<file path="config.mk">
export PLATFORM = ihp-sg13g2
export DESIGN_NAME = hack_cpu_ws
export DESIGN_NICKNAME = d
export VERILOG_FILES = /design/src/rtl/hack_cpu_ws_pkg.sv /design/src/rtl/hack_cpu_ws_alu.sv /design/src/rtl/hack_cpu_ws.sv
export SDC_FILE = /design/constraint.sdc
export NUM_CORES = 1
export LEC_CHECK = 0
export BUFFER_PORTS_ARGS = -buffer_cell sg13g2_buf_2
export CAP_MARGIN = 25
export CORE_AREA = 25 25 197 200
export CTS_CLUSTER_DIAMETER = 120
export DETAILED_ROUTE_END_ITERATION = 7
export DIE_AREA = 0 0 222 225
export PLACE_DENSITY = 0.8
export SLEW_MARGIN = 20
export SYNTH_ARGS = -nofsm -noshare
export SYNTH_HDL_FRONTEND = slang
export SYNTH_SLANG_ARGS = --single-unit
</file>
<file path="constraint.sdc">
create_clock -name clk -period 7.3 [get_ports clk]
set_input_delay 1.095 -clock clk [delete_from_list [all_inputs] [get_ports clk]]
set_output_delay 1.095 -clock clk [all_outputs]
set_load 0.03 [all_outputs]
</file>
<file path="src/rtl/hack_cpu_ws_pkg.sv">
// Shared definitions for the wait-state Hack CPU: FSM states, IR field positions,
// ALU control decode and jump condition helpers.
package hack_cpu_ws_pkg;

  typedef enum logic [1:0] {
    ST_FETCH = 2'd0,
    ST_EXEC  = 2'd1,
    ST_READ  = 2'd2,
    ST_WRITE = 2'd3
  } state_e;

  localparam int IR_CI  = 15;
  localparam int IR_A   = 12;
  localparam int IR_ZX  = 11;
  localparam int IR_NO  = 6;
  localparam int IR_DA  = 5;
  localparam int IR_DD  = 4;
  localparam int IR_DM  = 3;
  localparam int IR_JLT = 2;
  localparam int IR_JGT = 0;

  typedef struct packed {
    logic zx;
    logic nx;
    logic zy;
    logic ny;
    logic f;
    logic no;
  } alu_ctl_t;

  function automatic alu_ctl_t decode_alu(input logic [5:0] comp);
    alu_ctl_t c;
    c = alu_ctl_t'(comp);
    return c;
  endfunction

  // jmp = {jlt, jeq, jgt}
  function automatic logic jump_taken(input logic [2:0] jmp, input logic zr, input logic ng);
    return (jmp[2] & ng) | (jmp[1] & zr) | (jmp[0] & ~ng & ~zr);
  endfunction

endpackage

</file>
<file path="src/rtl/hack_cpu_ws_alu.sv">
// Combinational Hack ALU (zx/nx/zy/ny/f/no) at DATA_W bits with zero and negative flags.
module hack_cpu_ws_alu
  import hack_cpu_ws_pkg::*;
#(
  parameter int DATA_W = 16
) (
  input  logic [DATA_W-1:0] x,
  input  logic [DATA_W-1:0] y,
  input  alu_ctl_t          ctl,
  output logic [DATA_W-1:0] out,
  output logic              zr,
  output logic              ng
);

  logic [DATA_W-1:0] x_m;
  logic [DATA_W-1:0] y_m;
  logic [DATA_W-1:0] f_out;

  always_comb begin
    x_m = ctl.zx ? '0 : x;
    if (ctl.nx) x_m = ~x_m;
    y_m = ctl.zy ? '0 : y;
    if (ctl.ny) y_m = ~y_m;
    f_out = ctl.f ? (x_m + y_m) : (x_m & y_m);
    out   = ctl.no ? ~f_out : f_out;
    zr    = (out == '0);
    ng    = out[DATA_W-1];
  end

endmodule

</file>
<file path="src/rtl/hack_cpu_ws.sv">
// Multicycle Hack CPU with valid/ready fetch, read and write handshakes.
// Optional HACK_CPU_PERF_CNT_EN adds cycle and retired-instruction counters.
module hack_cpu_ws
  import hack_cpu_ws_pkg::*;
#(
  parameter int DATA_W = 16,
  parameter int ADDR_W = 15,
  parameter int PC_W   = 15
) (
  input  logic              clk,
  input  logic              reset,
  input  logic [15:0]       instruction,
  input  logic              instr_valid,
  output logic              instr_req,
  output logic [PC_W-1:0]   pcaddr,
  input  logic [DATA_W-1:0] inM,
  input  logic              inM_valid,
  output logic              read_req,
  output logic [DATA_W-1:0] outM,
  output logic              writeM,
  input  logic              wready,
  output logic [ADDR_W-1:0] addressM
`ifdef HACK_CPU_PERF_CNT_EN
  ,
  output logic [31:0]       cyc_cnt,
  output logic [31:0]       instret_cnt
`endif
);

  state_e            state_q, state_d;
  logic [PC_W-1:0]   pc_q, pc_d;
  logic [PC_W-1:0]   pc_pend_q, pc_pend_d;
  logic [DATA_W-1:0] a_q, a_d;
  logic [DATA_W-1:0] dreg_q, dreg_d;
  logic [15:0]       ir_q, ir_d;
  logic [DATA_W-1:0] mreg_q, mreg_d;
  logic              mhave_q, mhave_d;
  logic [ADDR_W-1:0] addr_r_q, addr_r_d;
  logic [DATA_W-1:0] outm_q, outm_d;

  logic [DATA_W-1:0] alu_out;
  logic              alu_zr;
  logic              alu_ng;
  logic [PC_W-1:0]   pc_next;

  hack_cpu_ws_alu #(.DATA_W(DATA_W)) u_alu (
    .x   (dreg_q),
    .y   (ir_q[IR_A] ? mreg_q : a_q),
    .ctl (decode_alu(ir_q[IR_ZX:IR_NO])),
    .out (alu_out),
    .zr  (alu_zr),
    .ng  (alu_ng)
  );

  always_ff @(posedge clk) begin
    if (reset) state_q <= ST_FETCH;
    else       state_q <= state_d;
  end

  always_comb begin
    state_d = state_q;
    case (state_q)
      ST_FETCH: if (instr_valid) state_d = ST_EXEC;
      ST_EXEC: begin
        if (!ir_q[IR_CI])                  state_d = ST_FETCH;
        else if (ir_q[IR_A] && !mhave_q)   state_d = ST_READ;
        else if (ir_q[IR_DM])              state_d = ST_WRITE;
        else                               state_d = ST_FETCH;
      end
      ST_READ:  if (inM_valid) state_d = ST_EXEC;
      ST_WRITE: if (wready)    state_d = ST_FETCH;
      default:  state_d = ST_FETCH;
    endcase
  end

  always_comb begin
    instr_req = (state_q == ST_FETCH);
    read_req  = (state_q == ST_READ);
    writeM    = (state_q == ST_WRITE);
    addressM  = (state_q == ST_WRITE) ? addr_r_q : a_q[ADDR_W-1:0];
    pcaddr    = pc_q;
    outM      = outm_q;
  end

  // Jump target and write address both use A as it was before this instruction.
  always_comb begin
    pc_d      = pc_q;
    pc_pend_d = pc_pend_q;
    a_d       = a_q;
    dreg_d    = dreg_q;
    ir_d      = ir_q;
    mreg_d    = mreg_q;
    mhave_d   = mhave_q;
    addr_r_d  = addr_r_q;
    outm_d    = outm_q;
    pc_next   = jump_taken(ir_q[IR_JLT:IR_JGT], alu_zr, alu_ng) ? a_q[PC_W-1:0]
                                                                : pc_q + PC_W'(1);
    case (state_q)
      ST_FETCH: begin
        if (instr_valid) begin
          ir_d    = instruction;
          mhave_d = 1'b0;
        end
      end
      ST_EXEC: begin
        if (!ir_q[IR_CI]) begin
          a_d  = {{(DATA_W-15){1'b0}}, ir_q[14:0]};
          pc_d = pc_q + PC_W'(1);
        end else if (!(ir_q[IR_A] && !mhave_q)) begin
          addr_r_d = a_q[ADDR_W-1:0];
          outm_d   = alu_out;
          if (ir_q[IR_DA]) a_d = alu_out;
          if (ir_q[IR_DD]) dreg_d = alu_out;
          // With a pending write the next fetch waits, so PC is held until wready.
          if (ir_q[IR_DM]) pc_pend_d = pc_next;
          else             pc_d = pc_next;
        end
      end
      ST_READ: begin
        if (inM_valid) begin
          mreg_d  = inM;
          mhave_d = 1'b1;
        end
      end
      ST_WRITE: if (wready) pc_d = pc_pend_q;
      default: ;
    endcase
  end

  always_ff @(posedge clk) begin
    if (reset) begin
      pc_q      <= '0;
      pc_pend_q <= '0;
      a_q       <= '0;
      dreg_q    <= '0;
      ir_q      <= '0;
      mreg_q    <= '0;
      mhave_q   <= 1'b0;
      addr_r_q  <= '0;
      outm_q    <= '0;
    end else begin
      pc_q      <= pc_d;
      pc_pend_q <= pc_pend_d;
      a_q       <= a_d;
      dreg_q    <= dreg_d;
      ir_q      <= ir_d;
      mreg_q    <= mreg_d;
      mhave_q   <= mhave_d;
      addr_r_q  <= addr_r_d;
      outm_q    <= outm_d;
    end
  end

`ifdef HACK_CPU_PERF_CNT_EN
  logic [31:0] cyc_q, cyc_d;
  logic [31:0] instret_q, instret_d;

  always_comb begin
    cyc_d     = cyc_q + 32'd1;
    instret_d = instret_q;
    if ((state_q == ST_EXEC || state_q == ST_WRITE) && state_d == ST_FETCH)
      instret_d = instret_q + 32'd1;
  end

  always_ff @(posedge clk) begin
    if (reset) begin
      cyc_q     <= '0;
      instret_q <= '0;
    end else begin
      cyc_q     <= cyc_d;
      instret_q <= instret_d;
    end
  end

  assign cyc_cnt     = cyc_q;
  assign instret_cnt = instret_q;
`endif

endmodule
</file>
==> summary.md, run 1 <==
| Metric | Value |
|---|---|
| Status | `finished, violations left` |
| Violated checks | `max-fanout violations` |
| Final setup vio count | `0` |
| Pre-CTS WS | `3011 ps` |
| Worst-path cell chain | `buf_1 > buf_1 > buf_1 > nand2b_1 > and2_1 > a22oi_1 > o21ai_1 > nand4_1 > a21oi_2 > nor3_1 > o21ai_1 > a21oi_2 > xor2_1 > a221oi_1 > mux2_1 > or3_2 > mux2_1 > buf_1 > buf_1 > buf_1 > buf_1 > a21o_1 > nand3_1` |
| TritonCTS Buffers | `49` |
| GRT Total Usage | `10.84%` |
| Max Cap Viol | `0` |
| Total chip power | `2.132 mW` |
| Die area | `0.04995 sq mm` |
| Max-fanout violation count | `1` |
| Ratio of cells with drive above 1 in the final layout | `9.478%` |
| Slowest cell on crit path | `a221oi_1` |
| Top-area cell type share of the netlist area | `35.88%` |
| Crit end category | `register` |
| H-tree Lvls | `5` |
| Total negative slack | `0 ps` |
| Via density | `6.219` |
| Slew headroom | `82.56%` |
| WP data arrival | `4710 ps` |
| Post-route cell area | `0.02044 sq mm` |
| Vias | `9645` |
| Critical path buffers and inverters | `7` |
| Maximum buffer depth of the clock tree | `3` |
| Inst Count DP | `1502` |
| Routed Antenna Nets | `0` |
| Crit path kind | `register to register` |
| Vias in the first global route | `9426` |
| WHS | `295.7 ps` |
| Starting Density | `59.96%` |
| Finished Layout Cells | `1551` |
| TritonCTS clock tree | `built` |
| Synthesized area per cell | `13.47 sq um` |
| Final Hold Fails | `0` |
| Area Growth Syn to Fin | `16.97%` |
| Min-Delay Path Class | `register to register` |
| 1st-iter DRT viols | `767` |
| DRC viols | `0` |
| Crit-path max FO | `8` |
| Worst hold path cell count | `2` |
| Crit start category | `register` |
| Number of distinct library cells after synthesis | `39` |
| Tapcells | `0` |
| Length of the first detailed-routing pass in iterations | `5` |
| Setup Skew | `11.00 ps` |
| Crit path depth | `23` |
| Leak Pwr | `653.2 nW` |
| Final wirelength | `40960 um` |
| Tightest Pin Transition | `437.3 ps` |
| Pwr Density | `104.3 mW/mm^2` |
| Initial antenna violation count | `0` |
| Synth warn | `1` |
| Max Slew Vio Count | `0` |
| Worst path max stage delay | `390 ps` |
| Worst setup margin | `2820 ps` |
| Synth area leaders | `dfrbpq_1, nand2_1, a21oi_1` |
| Final Net Count | `1590` |
| Commonest non-fill, non-tap cell in the layout | `nand2_1` |
| Largest net degree at the start of global routing | `17` |
| # port buffers | `85` |
| # resized after CTS | `0` |
| DP HPWL | `31540 um` |
| Worst skew pair latency | `380 ps` |
| Antenna diode count | `0` |
| Highest Clock Rate | `223.2 MHz` |
| WL/cell | `26.41 um` |
| CTS Hold Bufs | `0` |
| Gr ovfl total | `0` |
| Die width | `222 um` |
| R2R depth | `23` |
| Synthesized flop and latch total | `128` |
| Post-synthesis sequential area ratio | `35.88%` |
| Tcrit/Tclk final | `61.36%` |
| Min Tclk post-route | `4480 ps` |
| Clock transition at path regs | `20 ps` |
| Synthesized cell area | `0.01748 sq mm` |
| Crit path required time | `7530 ps` |
| Placed standard-cell area | `0.01894 sq mm` |
| Clk sink count | `128` |
| Ys flop type | `dfrbpq_1` |
| RSZ-0062 raised after global routing | `false` |
| Crit path max-delay family | `compound AO/OA/AOI/OAI gates` |
| Worst VDD drop | `2.773 mV` |
| Synth Instances | `1298` |
| First-pass GRT wire length | `62950 um` |
| GP Congestion | `0.5227` |
| Core Util, Final | `70.14%` |
| Largest area contributor in the netlist | `dfrbpq_1` |
| Row cnt | `45` |
| Core box area | `0.02915 sq mm` |
| CTS Root Cell | `buf_8` |
| Commonest non-fill, non-tap cells in the layout | `nand2_1, a21oi_1, dfrbpq_1, tiehi, buf_1` |
| IO Count | `86` |
| Cell mode on critical path | `buf_1` |
| Die Ht | `225 um` |
| Post-CTS Setup Bufs | `0` |
==> state kept, by name, indices dropped and copies added (netlist names) <==
| name | flops |
|---|---|
| mreg_q | 16 |
| addr_r_q | 15 |
| mhave_q | 1 |
| pcaddr | 15 |
| pc_pend_q | 15 |
| outM | 16 |
| a_q | 16 |
| dreg_q | 16 |
| ir_q | 16 |
| state_q | 2 |
==> power breakdown <==
group | total [mW] | internal (mW) | switching [mW]
Combinational | 0.222 | 0.0788 | 0.143
Sequential | 0.987 | 0.969 | 0.0180
Clock | 0.923 | 0.649 | 0.274
Total | 2.13 | 1.70 | 0.435
==> synth_stat cells (17+ instances only) <==
cell type,count
o21ai_1,62
nand3b_1,17
nand2b_1,28
inv_1,44
nand3_1,67
and2_1,20
xor2_1,19
dfrbpq_1,128
xnor2_1,59
a21oi_1,131
buf_1,100
nor3_1,30
nand4_1,43
nor2b_1,26
nand2_1,260
mux2_1,37
nor2_1,60
buf_2,19
a21o_1,42
==> worst reg2reg max path: cells and delay by family, from the launching register on <==
family          cells  stage delay [ps]
mux                 2              460
xor+xnor            1              120
flops               1              220
buf+inv             7             1240
compound gates      7             1350
simple gates        6              960
==> routing by layer <==
layer | routed length [um] | up-vias | global-route usage (%)
Metal3 | 18210 | 365 | 17.24
Metal5 | 163 | - | 0.04950
Metal4 | 2472 | 13 | 0.2434
Metal2 | 20120 | 4380 | 26.71
Metal1 | - | 4887 | -
==> path summary, 6_finish.rpt <==
kind	start	end	slack, ps
setup / recovery	ir_q[12]$_SDFFE_PP0P_	pcaddr[8]$_SDFFE_PP0P_	2820
hold / removal	addr_r_q[8]$_SDFFE_PP0P_	addr_r_q[8]$_SDFFE_PP0P_	300
setup reg to reg	ir_q[12]$_SDFFE_PP0P_	pcaddr[8]$_SDFFE_PP0P_	2820
hold reg to reg	addr_r_q[8]$_SDFFE_PP0P_	addr_r_q[8]$_SDFFE_PP0P_	300
==> area by class of cell <==
cell class                 instances  area [sq um]
clock buffer                      49          1504
inverter                          47         261.3
timing repair buffer             207          1657
fill                            1435          8704
sequential                       128          6271
multi-input combinational        992          9823
tie                              128         929.0
==> logic make-up after synthesis <==
group | Yosys count | share of synthesized area [%]
multiplexers | 39 | 4.173
XOR/XNOR | 78 | 6.478
flip-flops | 128 | 35.88
AND/OR/NAND/NOR | 611 | 30.39
AO/OA/AOI/OAI | 264 | 15.16
other | 1 | 0.04153
buffers and inverters | 177 | 7.879
(Power assumes the default switching activity.)
==> run 2, diff against run 1 <==
--- a/config.mk
+++ b/config.mk
@@ -7,11 +7,11 @@
 export LEC_CHECK = 0
 export BUFFER_PORTS_ARGS = -buffer_cell sg13g2_buf_2
 export CAP_MARGIN = 25
-export CORE_AREA = 25 25 197 200
+export CORE_AREA = 25 25 203 206
 export CTS_CLUSTER_DIAMETER = 120
 export DETAILED_ROUTE_END_ITERATION = 7
-export DIE_AREA = 0 0 222 225
-export PLACE_DENSITY = 0.8
+export DIE_AREA = 0 0 228 231
+export PLACE_DENSITY = 0.79
 export SLEW_MARGIN = 20
 export SYNTH_ARGS = -nofsm -noshare
 export SYNTH_HDL_FRONTEND = slang
==> constraint.sdc (replaced) <==
create_clock -name clk -period 3.6 [get_ports clk]
set_input_delay 0.54 -clock clk [delete_from_list [all_inputs] [get_ports clk]]
set_output_delay 0.54 -clock clk [all_outputs]
set_load 0.03 [all_outputs]
==> summary.md, run 2 (synthesized netlist as in run 1, its figures left out) <==
| Metric | Value |
|---|---|
| DR WL Metal3 | `18220 um (was 18210 um)` |
| Highest Clock Rate | `287.4 MHz (was 223.2 MHz)` |
| Reg-to-Reg Start | `ir_q[10]$_SDFFE_PP0P_ (was ir_q[12]$_SDFFE_PP0P_)` |
| Reg2reg setup slack | `120 ps (was 2820 ps)` |
| Worst-path cell chain | `inv_2 > buf_1 > xnor2_1 > nand3_1 > or3_1 > nand3_1 > and3_1 > nor4_1 > nor3_1 > mux2_1 > a22oi_1 > xor2_1 > nand4_1 > or3_2 > mux2_1 > buf_1 > or4_1 > nand3_1 (was buf_1 > buf_1 > buf_1 > nand2b_1 > and2_1 > a22oi_1 > o21ai_1 > nand4_1 > a21oi_2 > nor3_1 > o21ai_1 > a21oi_2 > xor2_1 > a221oi_1 > mux2_1 > or3_2 > mux2_1 > buf_1 > buf_1 > buf_1 > buf_1 > a21o_1 > nand3_1)` |
| RSZ-0062 raised after global routing | `false (unchanged)` |
| Slowest cell on crit path | `xnor2_1 (was a221oi_1)` |
| Worst path max stage delay | `330 ps (was 390 ps)` |
| TritonCTS Buffers | `49 (unchanged)` |
| Max Cap Viol | `0 (unchanged)` |
| Commonest non-fill, non-tap cells in the layout | `nand2_1, buf_1, a21oi_1 (was nand2_1, a21oi_1, dfrbpq_1, tiehi, buf_1)` |
| GP Congestion | `0.5402 (was 0.5227)` |
| DP HPWL | `32660 um (was 31540 um)` |
| CTS Hold Bufs | `0 (unchanged)` |
| Final wirelength | `41570 um (was 40960 um)` |
| Gr ovfl total | `0 (unchanged)` |
| Length of the first detailed-routing pass in iterations | `4 (was 5)` |
| R2R depth | `18 (was 23)` |
| Final Hold Fails | `0 (unchanged)` |
| WL/cell | `26.23 um (was 26.41 um)` |
| Crit end category | `register (unchanged)` |
| Vias | `9894 (was 9645)` |
| Crit. Startpoint | `ir_q[10]$_SDFFE_PP0P_ (was ir_q[12]$_SDFFE_PP0P_)` |
| Status | `finished, violations left (unchanged)` |
| DRC viols | `0 (unchanged)` |
| WP data arrival | `3730 ps (was 4710 ps)` |
| Slew headroom | `84.91% (was 82.56%)` |
| Final setup vio count | `0 (unchanged)` |
| WHS | `294.2 ps (was 295.7 ps)` |
| Area Growth Syn to Fin | `18.58% (was 16.97%)` |
| Starting Density | `55.54% (was 59.96%)` |
| Crit-path max FO | `8 (unchanged)` |
| CP Capture Point | `pc_pend_q[9]$_SDFFE_PP0P_ (was pcaddr[8]$_SDFFE_PP0P_)` |
| Violated checks | `max-fanout violations (unchanged)` |
| Antenna diode count | `0 (unchanged)` |
| Reg2reg end | `pc_pend_q[9]$_SDFFE_PP0P_ (was pcaddr[8]$_SDFFE_PP0P_)` |
| Pwr Density | `209.8 mW/mm^2 (was 104.3 mW/mm^2)` |
| Cell mode on critical path | `nand3_1 (was buf_1)` |
| Routed Antenna Nets | `0 (unchanged)` |
| Final Net Count | `1624 (was 1590)` |
| Largest net degree at the start of global routing | `17 (unchanged)` |
| # port buffers | `85 (unchanged)` |
| Routed length on Metal2 | `20190 um (was 20120 um)` |
| Min-Delay Path Class | `register to register (unchanged)` |
| Clock transition at path regs | `30 ps (was 20 ps)` |
| Ratio of cells with drive above 1 in the final layout | `10.22% (was 9.478%)` |
| TritonCTS clock tree | `built (unchanged)` |
| Initial antenna violation count | `0 (unchanged)` |
| Tapcells | `0 (unchanged)` |
| Via density | `6.242 (was 6.219)` |
| Die Ht | `231 um (was 225 um)` |
| Worst VDD drop | `29.85 mV (was 2.773 mV)` |
| Row cnt | `47 (was 45)` |
| Crit start category | `register (unchanged)` |
| Max Slew Vio Count | `0 (unchanged)` |
| Maximum buffer depth of the clock tree | `3 (unchanged)` |
| H-tree Lvls | `5 (unchanged)` |
| Total chip power | `4.349 mW (was 2.132 mW)` |
| Min Tclk post-route | `3480 ps (was 4480 ps)` |
| Setup Skew | `12.95 ps (was 11.00 ps)` |
| Pre-CTS WS | `140.6 ps (was 3011 ps)` |
| Die area | `0.05267 sq mm (was 0.04995 sq mm)` |
| Core box area | `0.03147 sq mm (was 0.02915 sq mm)` |
| Crit path required time | `3850 ps (was 7530 ps)` |
| Worst skew pair latency | `370 ps (was 380 ps)` |
| Die width | `228 um (was 222 um)` |
| Max-fanout violation count | `1 (unchanged)` |
| Worst setup margin | `120.3 ps (was 2820 ps)` |
| GRT Total Usage | `10.31% (was 10.84%)` |
| Vias in the first global route | `9610 (was 9426)` |
| Tcrit/Tclk final | `96.66% (was 61.36%)` |
| Clk sink count | `128 (unchanged)` |
| CTS Root Cell | `buf_8 (unchanged)` |
| Fill count | `1608 (was 1435)` |
| IO Count | `86 (unchanged)` |
| Tightest Pin Transition | `378.5 ps (was 437.3 ps)` |
| Total negative slack | `0 ps (unchanged)` |
| 1st-iter DRT viols | `690 (was 767)` |
| Wire length on Metal4 | `2855 um (was 2472 um)` |
| First-pass GRT wire length | `63420 um (was 62950 um)` |
| Commonest non-fill, non-tap cell in the layout | `nand2_1 (unchanged)` |
| Leak Pwr | `780.9 nW (was 653.2 nW)` |
| Crit path kind | `register to register (unchanged)` |
==> run 2: changes by cell type in the layout (fill, tap and decap cells not counted), sizes merged <==
cell,previous run,this run
buf,256,290
==> run 2: critical path: cells and delay by family (launching register included) <==
kind | cells | cell delay, ps
buffers and inverters | 3 | 490
AND/OR/NAND/NOR | 10 | 1500
flip-flops | 1 | 220
XOR/XNOR | 2 | 540
AO/OA/AOI/OAI | 1 | 210
multiplexers | 2 | 400
==> run 2: cell type report <==
cell class | count | area, sq um | area share [%]
Clock buffer | 49 | 1504 | 7.257
Inverter | 47 | 261.3 | 1.261
Multi-Input combinational cell | 992 | 9827 | 47.41
Sequential cell | 128 | 6271 | 30.25
Tie cell | 128 | 929.0 | 4.482
Timing Repair Buffer | 241 | 1934 | 9.332
==> run 2: power breakdown <==
| part | switching, mW | total (mW) | internal [mW] |
|---|---|---|---|
| combinational | 0.319 | 0.489 | 0.170 |
| clock | 0.556 | 1.87 | 1.32 |
| sequential | 0.0231 | 1.99 | 1.97 |
==> run 2: how the worst min path moves through the flow <==
stage	startpoint	end	slack (ps)	cells past startpoint
CTS	ir_q[13]$_SDFFE_PP0P_	ir_q[13]$_SDFFE_PP0P_	300	2
finish	ir_q[13]$_SDFFE_PP0P_	ir_q[13]$_SDFFE_PP0P_	290	2
detailed placement	ir_q[13]$_SDFFE_PP0P_	ir_q[13]$_SDFFE_PP0P_	290	2
floorplan	ir_q[13]$_SDFFE_PP0P_	ir_q[13]$_SDFFE_PP0P_	280	2
global route	instruction[5]	ir_q[5]$_SDFFE_PP0P_	280	3
global placement	dreg_q[15]$_SDFFE_PP0P_	dreg_q[15]$_SDFFE_PP0P_	290	2
==> run 2: timing repair <==
| action | CTS | global route |
|---|---|---|
| gates resized for setup | 0 | 8 |
| setup buffers | 0 | 6 |
| setup endpoints to repair | 0 | 30 |
==> run 2: metrics by stage <==
step	utilization, %	area [sq um]	cells
global placement	60.87	19150	1530
CTS	65.65	20660	1579
global route	65.87	20730	1585
finish	65.87	20730	1585
floorplan	-	18400	1425
detailed placement	60.87	19150	1530
==> run 2: metal layers <==
layer / part of all wire, % / vias up / track usage (%)
Metal5: 0.75 / - / 0.1592
Metal4: 6.9 / 21 / 0.7860
Metal3: 44 / 416 / 16.54
Metal2: 49 / 4504 / 24.58
Metal1: - / 4953 / -
